**config.mk**
```make
export PLATFORM = ihp-sg13g2
export DESIGN_NAME = md_ctrl
export DESIGN_NICKNAME = d
export VERILOG_FILES = /design/src/rtl/md_ctrl.sv
export SDC_FILE = /design/constraint.sdc
export NUM_CORES = 1
export LEC_CHECK = 0
export BUFFER_PORTS_ARGS = -buffer_cell sg13g2_buf_2
export CORE_ASPECT_RATIO = 1.5
export CORE_MARGIN = 20
export CORE_UTILIZATION = 49
export CTS_CLUSTER_SIZE = 7
export DETAILED_ROUTE_END_ITERATION = 10
export GPL_TIMING_DRIVEN = 0
export PLACE_DENSITY = 0.86
export SYNTH_ARGS = -nofsm -noshare
export SYNTH_HDL_FRONTEND = slang
export SYNTH_SLANG_ARGS = --single-unit
export TNS_END_PERCENT = 10
```
**constraint.sdc**
```tcl
create_clock -name clk -period 1.88 [get_ports clk]
set_clock_uncertainty 0.05 [all_clocks]
set_input_delay 0.094 -clock clk [delete_from_list [all_inputs] [get_ports clk]]
set_output_delay 0.094 -clock clk [all_outputs]
set_load 0.005 [all_outputs]
```
**src/rtl/md_ctrl.sv**
```systemverilog
// Issue/sequencing controller for an RV64 M-extension unit: launches the external multiplier or
// divider, resolves divide special cases locally. Optional macro MD_DIV_FASTPATH_EN also resolves
// zero-dividend and short divides (|divisor| > |dividend|) without using the divider.
module md_ctrl #(
  parameter int XLEN = 64
) (
  input  logic              clk,
  input  logic              reset,
  input  logic              flush_i,
  input  logic              req_valid_i,
  output logic              req_ready_o,
  input  logic [3:0]        req_op_i,
  input  logic              req_word_i,
  input  logic [XLEN-1:0]   req_rs1_i,
  input  logic [XLEN-1:0]   req_rs2_i,
  output logic              mul_start_o,
  output logic [XLEN-1:0]   mul_a_o,
  output logic [XLEN-1:0]   mul_b_o,
  output logic              mul_a_signed_o,
  output logic              mul_b_signed_o,
  input  logic              mul_done_i,
  input  logic [2*XLEN-1:0] mul_prod_i,
  output logic              div_start_o,
  output logic [XLEN-1:0]   div_dividend_o,
  output logic [XLEN-1:0]   div_divisor_o,
  input  logic              div_done_i,
  input  logic [XLEN-1:0]   div_quot_i,
  input  logic [XLEN-1:0]   div_rem_i,
  output logic              resp_valid_o,
  input  logic              resp_ready_i,
  output logic [XLEN-1:0]   resp_data_o,
  output logic [2:0]        resp_status_o
);

  localparam logic [2:0] S_IDLE       = 3'd0;
  localparam logic [2:0] S_MUL_WAIT   = 3'd1;
  localparam logic [2:0] S_DIV_WAIT   = 3'd2;
  localparam logic [2:0] S_RESP       = 3'd3;
  localparam logic [2:0] S_FLUSH_WAIT = 3'd4;

  localparam logic [2:0] ST_NONE          = 3'd0;
  localparam logic [2:0] ST_ZERO_DIVISOR  = 3'd1;
  localparam logic [2:0] ST_OVERFLOW      = 3'd2;
  localparam logic [2:0] ST_ZERO_DIVIDEND = 3'd3;
  localparam logic [2:0] ST_SHORT_DIV     = 3'd4;

  function automatic logic [XLEN-1:0] word_sext(input logic w, input logic [XLEN-1:0] v);
    return w ? {{(XLEN-32){v[31]}}, v[31:0]} : v;
  endfunction

  logic [2:0]      state_q, state_d;
  logic            start_q, start_d;
  logic [XLEN-1:0] a_q, a_d, b_q, b_d;
  logic            a_signed_q, a_signed_d, b_signed_q, b_signed_d;
  logic            mul_high_q, mul_high_d, is_div_q, is_div_d, is_rem_q, is_rem_d;
  logic            neg_quot_q, neg_quot_d, neg_rem_q, neg_rem_d, word_q, word_d;
  logic [XLEN-1:0] data_q, data_d;
  logic [2:0]      status_q, status_d;

  // Request decode: undefined opcodes fold to MUL, W-variants of MULH* fold to MULW.
  logic [3:0]      op;
  logic            is_div, div_signed, is_rem, mul_high, a_sgn, b_sgn, a_neg, b_neg;
  logic [XLEN-1:0] a_ext, b_ext, a_mag, b_mag, min_neg;

  always_comb begin
    op         = req_op_i[3] ? 4'd0 : req_op_i;
    is_div     = op[2];
    div_signed = is_div && !op[0];
    is_rem     = is_div && op[1];
    mul_high   = !is_div && !req_word_i && (op[1:0] != 2'd0);
    a_sgn      = mul_high && (op[1:0] != 2'd3);
    b_sgn      = mul_high && (op[1:0] == 2'd1);
    a_ext      = req_word_i ? {{(XLEN-32){div_signed & req_rs1_i[31]}}, req_rs1_i[31:0]} : req_rs1_i;
    b_ext      = req_word_i ? {{(XLEN-32){div_signed & req_rs2_i[31]}}, req_rs2_i[31:0]} : req_rs2_i;
    a_neg      = div_signed && a_ext[XLEN-1];
    b_neg      = div_signed && b_ext[XLEN-1];
    a_mag      = a_neg ? -a_ext : a_ext;
    b_mag      = b_neg ? -b_ext : b_ext;
    min_neg    = req_word_i ? {{(XLEN-32){1'b1}}, 32'h8000_0000} : {1'b1, {(XLEN-1){1'b0}}};
  end

  logic            sp_hit;
  logic [2:0]      sp_status;
  logic [XLEN-1:0] sp_q, sp_r, sp_res;

  always_comb begin
    sp_hit    = 1'b1;
    sp_status = ST_NONE;
    sp_q      = '0;
    sp_r      = '0;
    if (b_ext == '0) begin
      sp_status = ST_ZERO_DIVISOR;
      sp_q      = '1;
      sp_r      = a_ext;
    end else if (div_signed && (a_ext == min_neg) && (b_ext == '1)) begin
      sp_status = ST_OVERFLOW;
      sp_q      = a_ext;
`ifdef MD_DIV_FASTPATH_EN
    end else if (a_ext == '0) begin
      sp_status = ST_ZERO_DIVIDEND;
    end else if (b_mag > a_mag) begin
      sp_status = ST_SHORT_DIV;
      sp_r      = a_ext;
`endif
    end else begin
      sp_hit = 1'b0;
    end
    sp_res = word_sext(req_word_i, is_rem ? sp_r : sp_q);
  end

  // Unsigned unit results get sign fix-up; word ops keep the low 32 bits sign-extended.
  logic [XLEN-1:0] q_fix, r_fix, div_res, mul_res;
  logic            unit_done;

  always_comb begin
    q_fix     = neg_quot_q ? -div_quot_i : div_quot_i;
    r_fix     = neg_rem_q ? -div_rem_i : div_rem_i;
    div_res   = word_sext(word_q, is_rem_q ? r_fix : q_fix);
    mul_res   = word_sext(word_q, mul_high_q ? mul_prod_i[2*XLEN-1:XLEN] : mul_prod_i[XLEN-1:0]);
    unit_done = !start_q && (is_div_q ? div_done_i : mul_done_i);
  end

  always_comb begin
    state_d    = state_q;
    start_d    = 1'b0;
    a_d        = a_q;
    b_d        = b_q;
    a_signed_d = a_signed_q;
    b_signed_d = b_signed_q;
    mul_high_d = mul_high_q;
    is_div_d   = is_div_q;
    is_rem_d   = is_rem_q;
    neg_quot_d = neg_quot_q;
    neg_rem_d  = neg_rem_q;
    word_d     = word_q;
    data_d     = data_q;
    status_d   = status_q;
    case (state_q)
      S_IDLE: begin
        if (req_valid_i && req_ready_o) begin
          a_d        = is_div ? a_mag : a_ext;
          b_d        = is_div ? b_mag : b_ext;
          a_signed_d = a_sgn;
          b_signed_d = b_sgn;
          mul_high_d = mul_high;
          is_div_d   = is_div;
          is_rem_d   = is_rem;
          neg_quot_d = div_signed && (a_neg ^ b_neg);
          neg_rem_d  = a_neg;
          word_d     = req_word_i;
          status_d   = ST_NONE;
          if (!is_div) begin
            state_d = S_MUL_WAIT;
            start_d = 1'b1;
          end else if (sp_hit) begin
            state_d  = S_RESP;
            data_d   = sp_res;
            status_d = sp_status;
          end else begin
            state_d = S_DIV_WAIT;
            start_d = 1'b1;
          end
        end
      end
      S_MUL_WAIT, S_DIV_WAIT: begin
        if (flush_i) begin
          state_d = unit_done ? S_IDLE : S_FLUSH_WAIT;
        end else if (unit_done) begin
          data_d  = is_div_q ? div_res : mul_res;
          state_d = S_RESP;
        end
      end
      S_RESP: begin
        if (flush_i || resp_ready_i) state_d = S_IDLE;
      end
      S_FLUSH_WAIT: begin
        if (unit_done) state_d = S_IDLE;
      end
      default: state_d = S_IDLE;
    endcase
  end

  always_ff @(posedge clk) begin
    if (reset) begin
      state_q    <= S_IDLE;
      start_q    <= 1'b0;
      a_q        <= '0;
      b_q        <= '0;
      a_signed_q <= 1'b0;
      b_signed_q <= 1'b0;
      mul_high_q <= 1'b0;
      is_div_q   <= 1'b0;
      is_rem_q   <= 1'b0;
      neg_quot_q <= 1'b0;
      neg_rem_q  <= 1'b0;
      word_q     <= 1'b0;
      data_q     <= '0;
      status_q   <= ST_NONE;
    end else begin
      state_q    <= state_d;
      start_q    <= start_d;
      a_q        <= a_d;
      b_q        <= b_d;
      a_signed_q <= a_signed_d;
      b_signed_q <= b_signed_d;
      mul_high_q <= mul_high_d;
      is_div_q   <= is_div_d;
      is_rem_q   <= is_rem_d;
      neg_quot_q <= neg_quot_d;
      neg_rem_q  <= neg_rem_d;
      word_q     <= word_d;
      data_q     <= data_d;
      status_q   <= status_d;
    end
  end

  assign req_ready_o    = (state_q == S_IDLE) && !flush_i && !reset;
  assign mul_start_o    = (state_q == S_MUL_WAIT) && start_q;
  assign div_start_o    = (state_q == S_DIV_WAIT) && start_q;
  assign mul_a_o        = a_q;
  assign mul_b_o        = b_q;
  assign mul_a_signed_o = a_signed_q;
  assign mul_b_signed_o = b_signed_q;
  assign div_dividend_o = a_q;
  assign div_divisor_o  = b_q;
  assign resp_valid_o   = (state_q == S_RESP);
  assign resp_data_o    = data_q;
  assign resp_status_o  = status_q;

endmodule

```
-- Word level (Yosys, flattened, before mapping)
Index checks and enable logic that the tools add are counted.
- bits in registers: 207
- input bits: 396
- logic and storage cells: 116
- $add $sub $neg: 4
- equality and inequality tests: 16
- multiplexer cells: 44
- bitwise operators: 5
- reductions and logical operators: 33
- operators by type and width (cell ; number):
    2-to-1 mux 64 bit ; 23
    negator 64 bit ; 4
    case mux 64 bit (2 select lines) ; 1
    == test 64 bit ; 1
    == test 64 bit, second input constant ; 1
    zero test 64 bit ; 1
    2-to-1 mux 63 bit ; 1
    2-to-1 mux 3 bit ; 7
    logical AND 1 bit ; 17
    inequality test 2 bit, second input constant ; 7
    case mux 3 bit (4 select lines) ; 1
    2-to-1 mux 2 bit ; 5
    == test 3 x 2 -> 1 bit, second input constant ; 2
    zero test 1 bit ; 6
    2-to-1 mux 1 bit ; 6
    AND reduction 6 bit ; 1
    AND reduction 4 bit ; 1
    nonzero test 2 bit ; 2
    == test 3 x 1 -> 1 bit, second input constant ; 1
    == test 3 bit, second input constant ; 1
    zero test 3 bit ; 1
    inequality test 3 bit, second input constant ; 1
    OR reduction 3 bit ; 1
    bitwise AND 1 bit ; 2
    7 further kinds ; 8

-- Depth between registers and ports, before layout
Gate-level depths: netlist (run 1).
- depth in word-level cells: 16
- mapped depth: 14
- gate-level depth less buffers: 9

-- Worst setup path before layout (run 1)
OpenSTA, ideal clock, no wires.
- path kind: input to register
- from: input port div_rem_i[17]
- to: register data_q[63] (netlist: resp_data_o[63])
- setup time: 0.126 ns
- arrival: 1.745 ns
- required time: 1.704 ns
- slack: -0.041 ns
- cell stages on the path: 13
- buffers on the path: 4
- path through: buf_2 -> nor4_1 -> and4_1 -> buf_2 -> and3_1 -> buf_2 -> nand4_1 -> buf_4 -> nor4_1 -> mux2_1 -> a221oi_1 -> nand4_1 -> a21oi_1
- longest elaborated chain between the ends: 8
- ends and longest elaborated chain (item ; line ; text):
    start, declared ; 28 ; input logic [XLEN-1:0] div_rem_i,
    negator 64 bit ; 117 ; r_fix = neg_rem_q ? -div_rem_i : div_rem_i;
    2-to-1 mux 64 bit ; 117 ;
    2-to-1 mux 64 bit ; 118 ; div_res = word_sext(word_q, is_rem_q ? r_fix : q_fix);
    2-to-1 mux 64 bit ; 48 ; return w ? {{(XLEN-32){v[31]}}, v[31:0]} : v;
    2-to-1 mux 64 bit ; 169 ; data_d = is_div_q ? div_res : mul_res;
    2-to-1 mux 64 bit ; 168 ; end else if (unit_done) begin
    2-to-1 mux 64 bit ; 166 ; if (flush_i) begin
    case mux 64 bit (2 select lines) ; 138 ; case (state_q)
    end signal, assigned ; 212 ; data_q <= data_d;
    end, declared ; 57 ; logic [XLEN-1:0] data_q, data_d;
Every way passes these cells. The select of a mux whose other input is x is not followed.
A chain may end at the register's enable or synchronous reset.

-- Worst setup path after layout (run 1)
- from: input port req_rs2_i[35]
- to: register data_q[50] (netlist: resp_data_o[50])
- longest elaborated chain between the ends: 11
- elaborated cells on any way between the ends: 17
- classes of those cells: 2 x eq/ne; 12 x mux; 3 x reduce/logical
- ends and longest elaborated chain (item ; line ; text):
    start, declared ; 15 ; input logic [XLEN-1:0] req_rs2_i,
    2-to-1 mux 64 bit * ; 74 ; b_ext = req_word_i ? {{(XLEN-32){div_signed & req_rs2_i[31]}}, req_rs2_i[31:0]} : req_rs2_i;
    == test 64 bit ; 95 ; end else if (div_signed && (a_ext == min_neg) && (b_ext == '1)) begin
    logical AND 1 bit ; 95 ;
    2-to-1 mux 64 bit ; 95 ;
    2-to-1 mux 64 bit ; 91 ; if (b_ext == '0) begin
    2-to-1 mux 64 bit ; 108 ; sp_res = word_sext(req_word_i, is_rem ? sp_r : sp_q);
    2-to-1 mux 64 bit ; 48 ;
    2-to-1 mux 64 bit ; 155 ; end else if (sp_hit) begin
    2-to-1 mux 64 bit ; 152 ; if (!is_div) begin
    2-to-1 mux 64 bit ; 140 ; if (req_valid_i && req_ready_o) begin
    case mux 64 bit (2 select lines) ; 138 ;
Mark *: on every way between the ends. The rest lies on a longest branch, timed or not. The select of a mux whose other input is x is not followed.

==> results_dict.tcl, run 1 <==
set metrics [dict create \
    drt-initial-drc-count 2821 \
    first_pass_iters 5 \
    grt_pass1_wl_um 192000 \
    grt_overflow_total 0 \
    ant_nets 0 \
    cp-start-kind "primary input" \
    ys_top_cells_by_area "dfrbpq_1 29%, buf_1 8.2%, o21ai_1 8.1%, nor2_1 7.1%, a21oi_1 6.3%" \
    die_area_um2 94000 \
    finalCriticalPeriod_ps 1920 \
    outcome "complete, but fails checks" \
    clk_latency_ps 260 \
    drive_above_1_share_pct 24.1 \
    drc_errors 0 \
    synthesis.area_um2 34600 \
    rsz0062_at_grt "yes" \
    ctsRootBufferMaster "buf_16" \
    cts.reportedPaths.clkPinSlew_ps 20 \
    worst_r2r_path_depth 11 \
    fin_ws_ps -42.4 \
    grt_max_degree 9 \
    p_leak_nw 1740 \
    hold_class "primary input to flop" \
    placement.io_buffers 624 \
    fmax_ghz 0.520 \
    hold_viol 0 \
    via_per_inst 6.48 \
    first_global_vias 23000 \
    grt_use_metal3_pct 29.7 \
    grtUsageTotal_pct 18.9 \
    layout.nets 4261 \
    slew_headroom_pct 81.7 \
    yosysMostFrequentCell "buf_1" \
    fin_setup_tns_ps -65.7 \
    dp_cells 3793 \
    n_antenna_cell 0 \
    vias 25000 \
    wl_metal2_um 56600 \
    metal3_length_um 63100 \
    irDropWorstVdd_v 0.0243 \
    rows 85 \
    busiest_layer "Metal2" \
    worst_slew_pin_slew_ps 460 \
    path_class "primary input to flop" \
    placeableCoreArea_um2 69600 \
    synth_area_per_cell_um2 12.4 \
    min_path_cells 3 \
    synth_commonest_cells "390 x buf_1, 340 x nor2_1, 311 x o21ai_1, 239 x a21oi_1, 230 x nand2_1" \
    well_tap_count 0 \
    syn-instance-count 2800 \
    routabilityCongestion 0.679 \
    crit_required_ps 1960 \
    die_y_um 366 \
    synth_top_area_cell "dfrbpq_1" \
    start_util_pct 49.8 \
    holdWs_ps 37.9 \
    grt_use_metal4_pct 4.70 \
    cts_sinks 206 \
    yosys_warnings 1 \
    violations "setup timing" \
    wl_per_cell_um 36.5 \
    ctsHtreeMaxLevel 3 \
    synth_seq_area_share_pct 29.1 \
    yosysUniqueCellTypes 39 \
    ys.flop_type "dfrbpq_1" \
    cap_violations 0 \
    cp.arrival_ps 2000 \
    critPathCaptureType "flop" \
    power.density_nw_per_um2 326 \
    maxSlewViolCount 0 \
    routed-wl-metal4_um 20800 \
    metal2_usage_pct 42.9 \
    min_period_over_period_pct 102 \
    clk_path_buf_depth 3 \
    synth.ff_latch_count 206 \
    hpwl_um 120000 \
    final_cell_count_no_fill 3866 \
    synth_top_area_share_pct 29.1 \
    io_pins 725 \
    cts_tree "built" \
    wl_um 141000 \
    syn_to_final_growth_pct 33.0 \
    setup_violations 4 \
    fanout_violations 0 \
    worstPathMaxFanout 8 \
    antenna_found_initial 0 \
    die_w_um 257 \
    numCtsBuffers 39 \
]
[final cells by class]
class | instances | area [µm²]
inverter | 53 | 296
buffer | 465 | 3880
clock inverter | 1 | 10.9
clock buffer | 41 | 1860
fill | 3697 | 23500
multi-input combinational | 2060 | 20700
tie | 207 | 1500
timing repair buffer | 833 | 7700
sequential | 206 | 10100
[routing by layer]
| layer | part of all wire (%) | up-vias |
|---|---|---|
| Metal2 | 40 | 11400 |
| Metal4 | 15 | 142 |
| Metal3 | 45 | 2027 |
| Metal1 | - | 11500 |
| Metal5 | 0.49 | - |
[registers in the layout (all words and copies together), names as in the netlist]
signal / cells
state_q: 3
word_q: 1
div_dividend_o: 64
mul_a_signed_o: 1
mul_high_q: 1
is_div_q: 1
resp_data_o: 64
mul_b_signed_o: 1
start_q: 1
is_rem_q: 1
neg_rem_q: 1
div_divisor_o: 64
neg_quot_q: 1
resp_status_o: 2
[kinds of logic (layout without fill, tap and decap cells)]
family	Yosys count	count (layout)	share of synthesized area, %
AND/OR/NAND/NOR	1144	1144	28.9
other	2	207	0.0419
AO/OA/AOI/OAI	655	655	18.3
XOR/XNOR	211	211	8.84
buffers and inverters	532	1393	12.1
flip-flops	206	206	29.1
multiplexers	50	50	2.62
[power by group]
group / internal, mW / total [mW] / switching (mW)
logic: 1.56 / 3.83 / 2.28
registers: 6.33 / 6.49 / 0.168
clock network: 3.18 / 4.69 / 1.52
total: 11.1 / 15.0 / 3.96
[cells in the final DEF (no fill, tap or decap), types with 5 or more instances in the layout]
cell	count
buf_16	42
nand2b_1	49
a21oi_1	235
nor2_2	7
and3_1	15
and4_1	7
or3_1	20
o21ai_1	311
nor3_1	156
dfrbpq_2	7
or4_1	17
inv_1	49
xor2_1	99
buf_8	23
nor3_2	17
nor2_1	338
a21oi_2	5
nor4_1	32
a22oi_1	32
buf_1	486
a221oi_1	49
xnor2_1	112
dlygate4sd3_1	6
mux2_1	50
nand2_1	229
tiehi	206
nand4_1	38
nor4_2	31
nand3_1	59
and2_1	28
a21o_1	23
nand3b_1	13
nor2b_1	38
buf_4	51
dfrbpq_1	199
or2_1	39
buf_2	731
[metrics by stage]
stage	setup WS (ps)	area (µm²)	utilization, %	power [mW]
floorplan	37.6	36200	-	8.41
global placement	-333	41800	60.1	9.83
CTS	-8.18	45600	65.6	14.8
finish	-42.4	46100	66.2	15.0
global route	-56.3	46100	66.2	15.5
detailed placement	-799	43000	61.8	10.1
[critical path, cell delays in order]
cell and delay, ps:
buf_4 80, or4_1 200, buf_2 100, nor4_2 230, a21oi_2 130, buf_8 100
nor2_2 120, a22oi_1 130, buf_1 120, a21oi_1 120, buf_8 110, a21o_1 100
nand4_1 240, o21ai_1 130
[repair_timing]
action,in CTS,in global routing
gates resized for setup,125,85
hold buffers,6,0
pin swaps,26,38
setup endpoints to repair,182,141
setup buffers,20,19
hold endpoints to repair,7,0
[path summary, 6_finish.rpt]
kind	startpoint	end	slack, ps
setup / recovery	req_rs2_i[35]	resp_data_o[50]	-40
hold / removal	req_rs2_i[63]	div_divisor_o[63]	40
setup reg to reg	neg_quot_q	resp_data_o[50]	60
hold reg to reg	resp_data_o[39]	resp_data_o[39]	240
(Power assumes the default switching activity.)
==> inputs of run 2 (changes only) <==
ABC_AREA = 1   (was unset)
CORE_UTILIZATION = 48   (was 49)
GPL_ROUTABILITY_DRIVEN = 1   (was unset)
PLACE_DENSITY = 0.85   (was 0.86)
==> run 2 against run 1 <==
Net effect: the run still ends with setup timing unresolved; clock power increased by 2%; count of clock-buffer cells in the layout unchanged; critical path depth is 14 higher; maximum frequency is 30% lower; setup slack got worse by 830 ps; die area decreased by 0.42%; design area is 5.7% higher; total power increased by 15%; non-clock buffer count up 76; first-iteration DRC count grew 21%; sequential share of layout area decreased by 1.2 points; combinational power grew 45%; critical endpoint is now resp_data_o[18]; largest power group unchanged; highest routed layer unchanged.
==> results_dict.tcl, run 2 <==
set metrics [dict create \
    placeableCoreArea_um2 69400 \
    clk_path_buf_depth 3 \
    cp-start-kind "primary input" \
    mostFrequentLayoutCells "766 x buf_2, 470 x buf_1, 447 x a21oi_1" \
    endpoint "resp_data_o[18]" \
    worst-r2r-setup-slack_ps -560 \
    p_switching_mw 5.09 \
    worstPathMaxFanout 8 \
    violations "setup timing" \
    sw_frac_of_total_pct 29.5 \
    slowest_stage "nand4_1" \
    r2r-start "is_rem_q" \
    ant_nets 0 \
    wl_um 154000 \
    first_global_vias 25300 \
    worst_slew_pin_slew_ps 425 \
    placement.io_buffers 695 \
    worst_r2r_path_depth 12 \
    cts.reportedPaths.clkPinSlew_ps 20 \
    antenna_found_initial 2 \
    fin_ws_ps -872 \
    yosysUniqueCellTypes 36 \
    die_y_um 365 \
    vias 27900 \
    hpwl_um 118000 \
    numCtsBuffers 39 \
    synth.ff_latch_count 206 \
    wl_per_cell_um 37.0 \
    well_tap_count 0 \
    layout.nets 4558 \
    yosys_warnings 1 \
    placed_area_um2 42900 \
    finalCriticalPeriod_ps 2750 \
    io_pins 725 \
    die_w_um 257 \
    final_area_um2 48700 \
    yosysMostFrequentCell "a21oi_1" \
    timing.rr.end "resp_data_o[16]" \
    rows 85 \
    n_antenna_cell 0 \
    ctsHtreeMaxLevel 3 \
    p_leak_nw 1680 \
    grt_overflow_total 0 \
    cp.arrival_ps 2840 \
    p_seq_share_pct 40.2 \
    fmax_ghz 0.363 \
    syn-instance-count 2912 \
    grt_max_degree 9 \
    clk_latency_ps 270 \
    min_period_over_period_pct 146 \
    ctsRootBufferMaster "buf_16" \
    hold_viol 0 \
    crit_path_frequent_cell "buf_16" \
    power.density_nw_per_um2 355 \
    path_class "primary input to flop" \
    hold_class "primary input to flop" \
    ys.flop_type "dfrbpq_1" \
    slowest_delay_ps 230 \
    ys_top_cells_by_area "dfrbpq_1 30%, a21oi_1 14%, o21ai_1 12%, buf_1 7.0%, nand2_1 6.9%" \
    synth_top_area_share_pct 29.9 \
    synth_commonest_cells "520 x a21oi_1, 442 x o21ai_1, 325 x buf_1, 321 x nand2_1, 242 x inv_1" \
    synth_top_area_cell "dfrbpq_1" \
    start_util_pct 48.7 \
    irDropWorstVdd_v 0.0139 \
    p_comb_share_pct 32.1 \
    cts_tree "built" \
    drive_above_1_share_pct 27.2 \
    power_mw 17.3 \
    die_area_um2 93600 \
    cap_violations 0 \
    grt_pass1_wl_um 209000 \
    place_ws_ps -2300 \
    critPathCaptureType "flop" \
    synthesis.area_um2 33800 \
    fanout_violations 0 \
    crit_start "req_rs2_i[0]" \
    first_pass_iters 5 \
    p_int_mw 12.2 \
    via_per_inst 6.69 \
    crit_required_ps 1970 \
    rsz0062_at_grt "yes" \
    maxSlewViolCount 0 \
    final_common_cell "buf_2" \
    synth_area_per_cell_um2 11.6 \
    drc_errors 0 \
    outcome "complete, but fails checks" \
    slew_headroom_pct 83.1 \
    syn_to_final_growth_pct 44.2 \
    setup_violations 130 \
    grtUsageTotal_pct 20.5 \
    cts_sinks 206 \
    p_clk_share_pct 27.7 \
    synth_seq_area_share_pct 29.9 \
    routabilityCongestion 0.658 \
    drt-initial-drc-count 3401 \
]
## run 2: changes by cell type after synthesis, moves of 37 or more
cell / delta
buf_2: -38
or2_1: -37
nor3_1: -135
o21ai_1: +131
buf_1: -65
nand3_1: +81
a21oi_1: +281
nor2_1: -133
nand2_1: +91
a221oi_1: -47
xor2_1: -73
inv_1: +189
mux2_1: -50
## run 2: layer usage
layer,up-vias,GRT usage (%),routed length [µm]
Metal1,12100,-,-
Metal2,12700,46.2,59400
Metal3,2837,30.5,64700
Metal4,208,7.73,28300
Metal5,-,0.185,1510
## run 2: metrics by stage
stage,TNS (ps),hold slack (ps),util [%],cells
2_1_floorplan,-19850,155,-,3117
3_3_place_gp,-151670,242,59.9,3812
3_5_place_dp,-284500,247,61.8,3992
4_1_cts,-53180,1.24,69.5,4219
5_1_grt,-81030,10.8,70.1,4163
6_report,-74970,39.8,70.1,4163
## run 2: layout make-up
type / count / area, µm²
inverters: 252 / 1470
plain buffers: 367 / 3510
clock buffers: 41 / 1860
fillers: 3363 / 20700
flip-flops and latches: 206 / 10100
clock inverters: 1 / 10.9
repair buffers: 1007 / 10300
multi-input cells: 2082 / 19900
tie cells: 207 / 1500
## run 2: cell families (layout without fill, tap and decap cells)
group	count (synthesis)	count (layout)	synth area share (%)
AOI/OAI and AO/OA	1022	1022	28.0
and+or+nand+nor	913	913	22.8
buffers and inverters	622	1668	12.9
DFF	206	206	29.9
xor gates and xnor gates	147	147	6.32
other	2	207	0.0430
## run 2: power groups by stage
stage / logic, mW / registers, mW / clock network (mW)
final: 5.55 / 6.94 / 4.78
after global routing: 5.87 / 6.97 / 4.91
after CTS: 5.06 / 6.91 / 4.69
after detailed placement: 4.38 / 6.95 / 0
after global placement: 4.07 / 6.94 / 0
after floorplan: 2.21 / 6.86 / 0
## run 2: worst max-delay path: cells and delay by family
kind / cells / cell delay, ps
and+or+nand+nor: 13 / 1460
AOI/OAI and AO/OA: 3 / 210
buffers and inverters: 12 / 1080
## run 2: repair_timing
action / 4_1_cts / 5_1_grt
hold endpoints to repair: 15 / 1
pin swaps: 44 / 51
hold buffers: 15 / 1
resized for setup: 355 / 135
setup buffers: 178 / 36
endpoints found under the setup margin: 204 / 202
## run 2: worst min-delay path by stage
stage	depth (start not counted)	start	slack, ps	end
4_1_cts	3	req_rs2_i[10]	1	div_divisor_o[10]
6_report	2	reset	40	state_q[1]
5_1_grt	4	req_op_i[0]	10	mul_a_signed_o
2_1_floorplan	2	req_rs1_i[0]	150	div_dividend_o[0]
3_5_place_dp	2	resp_data_o[45]	250	resp_data_o[45]
3_3_place_gp	2	resp_data_o[20]	240	resp_data_o[20]
==> inputs of run 3 (changes only) <==
CTS_CLUSTER_DIAMETER = 150   (was unset)
RECOVER_POWER = 50   (was unset)
==> run 3 against run 2 <==
Net effect: the run still ends with setup timing unresolved; first-iteration DRC count fell by 5.5%; core utilization decreased by 0.52 points; maximum frequency rose by 1.2%; total power down 0.63%; register-to-register slack gained 20 ps; count of clock-buffer cells in the layout is the same; critical endpoint unchanged; highest routed layer unchanged.
==> results_dict.tcl, run 3 (synthesized netlist as in run 2, its figures left out) <==
set metrics [dict create \
    worst_slew_pin_slew_ps 387 \
    rows 85 \
    io_pins 725 \
    die_y_um 365 \
    syn_to_final_growth_pct 43.1 \
    cts_sinks 206 \
    die_w_um 257 \
    p_int_mw 12.1 \
    ctsHtreeMaxLevel 3 \
    min_period_over_period_pct 145 \
    final_common_cell "buf_1" \
    fin_ws_ps -840 \
    cp-start-kind "primary input" \
    placement.io_buffers 695 \
    holdWs_ps 37.4 \
    cts_tree "built" \
    placed_area_um2 42900 \
    clk_latency_ps 270 \
    cap_violations 0 \
    cts.reportedPaths.clkPinSlew_ps 20 \
    ant_nets 0 \
    power_mw 17.2 \
    sw_frac_of_total_pct 29.5 \
    start_util_pct 48.7 \
    final_area_um2 48300 \
    grtUsageTotal_pct 20.5 \
    n_antenna_cell 0 \
    drt-initial-drc-count 3214 \
    slowest_stage "nand4_1" \
    layout.nets 4558 \
    p_comb_share_pct 31.7 \
    vias 27700 \
    fill_cells 3470 \
    slew_headroom_pct 84.6 \
    crit_required_ps 1970 \
    setup_violations 127 \
    wl_per_cell_um 36.9 \
    hpwl_um 118000 \
    critPathCaptureType "flop" \
    wl_um 154000 \
    hold_viol 0 \
    mostFrequentLayoutCells "670 x buf_1, 566 x buf_2, 447 x a21oi_1" \
    violations "setup timing" \
    grt_overflow_total 0 \
    p_switching_mw 5.07 \
    fmax_ghz 0.368 \
    placeableCoreArea_um2 69400 \
    p_seq_share_pct 40.4 \
    grt_pass1_wl_um 209000 \
    slowest_delay_ps 200 \
    drc_errors 0 \
    drive_above_1_share_pct 22.4 \
    worstPathMaxFanout 8 \
    rsz0062_at_grt "yes" \
    first_pass_iters 5 \
    finalCriticalPeriod_ps 2720 \
    p_leak_nw 1670 \
    die_area_um2 93600 \
    clk_path_buf_depth 3 \
    maxSlewViolCount 0 \
    hold_class "primary input to flop" \
    p_clk_share_pct 27.8 \
    via_per_inst 6.66 \
    power.density_nw_per_um2 355 \
    well_tap_count 0 \
    fanout_violations 0 \
    ctsRootBufferMaster "buf_16" \
    crit_path_frequent_cell "buf_16" \
    antenna_found_initial 2 \
    outcome "complete, but fails checks" \
    path_class "primary input to flop" \
    grt_max_degree 9 \
    routabilityCongestion 0.658 \
    numCtsBuffers 39 \
    irDropWorstVdd_v 0.0135 \
    first_global_vias 25300 \
    cp.arrival_ps 2810 \
]
-- run 3: cell types whose count changed in the layout (fill, tap and decap cells not counted) --
cell   before  now
buf_1     470  670
buf_2     766  566
-- run 3: final cells by class --
class	instances	area (µm²)	area share (%)
inverter	252	1470	3.03
sequential	206	10100	20.9
tie	207	1500	3.11
clock buffer	41	1860	3.85
multi-input combinational	2082	19900	41.2
buffer	367	3510	7.27
timing repair buffer	1007	9960	20.6
clock inverter	1	10.9	0.0225
-- run 3: through the flow --
stage,utilization (%),instances,setup WS [ps],TNS (ps)
after global placement,59.9,3812,-1160,-151670
final,69.6,4163,-840,-70900
after detailed placement,61.8,3992,-2300,-284500
after CTS,69.5,4219,-605,-53180
after floorplan,-,3117,-336,-19850
after global routing,69.6,4163,-952,-81030
-- run 3: power by group through the flow --
stage	combinational [mW]	sequential, mW	clock (mW)
finish	5.45	6.94	4.78
CTS	5.06	6.91	4.69
detailed placement	4.38	6.95	0
floorplan	2.21	6.86	0
global route	5.79	6.96	4.91
global placement	4.07	6.94	0
-- run 3: layer usage --
layer   global-route usage (%)  wire length [µm]  vias up
Metal1                       -                 -    12100
Metal2                    46.2             59200    12600
Metal3                    30.5             64600     2795
Metal4                    7.73             28300      198
Metal5                   0.185              1490        -
-- run 3: critical path, delay by kind of cell --
family	cells	cell delay, ps
buffers and inverters	12	1060
AOI/OAI and AO/OA	3	220
and+or+nand+nor	13	1430
-- run 3: worst paths after layout --
| check | start | end | depth (start not counted) | slack, ps |
|---|---|---|---|---|
| setup / recovery | req_rs2_i[0] | resp_data_o[18] | 28 | -840 |
| setup reg to reg | is_rem_q | resp_data_o[16] | 12 | -540 |
| hold reg to reg | resp_data_o[25] | resp_data_o[25] | 2 | 250 |
| hold / removal | reset | state_q[1] | 2 | 40 |
-- run 3: repair_timing --
item / CTS / global route
gates resized for setup: 355 / 135
endpoints found under the setup margin: 204 / 202
hold buffers: 15 / 1
pin swaps: 44 / 51
hold endpoints to repair: 15 / 1
gates cloned: 0 / 0
setup buffers: 178 / 36
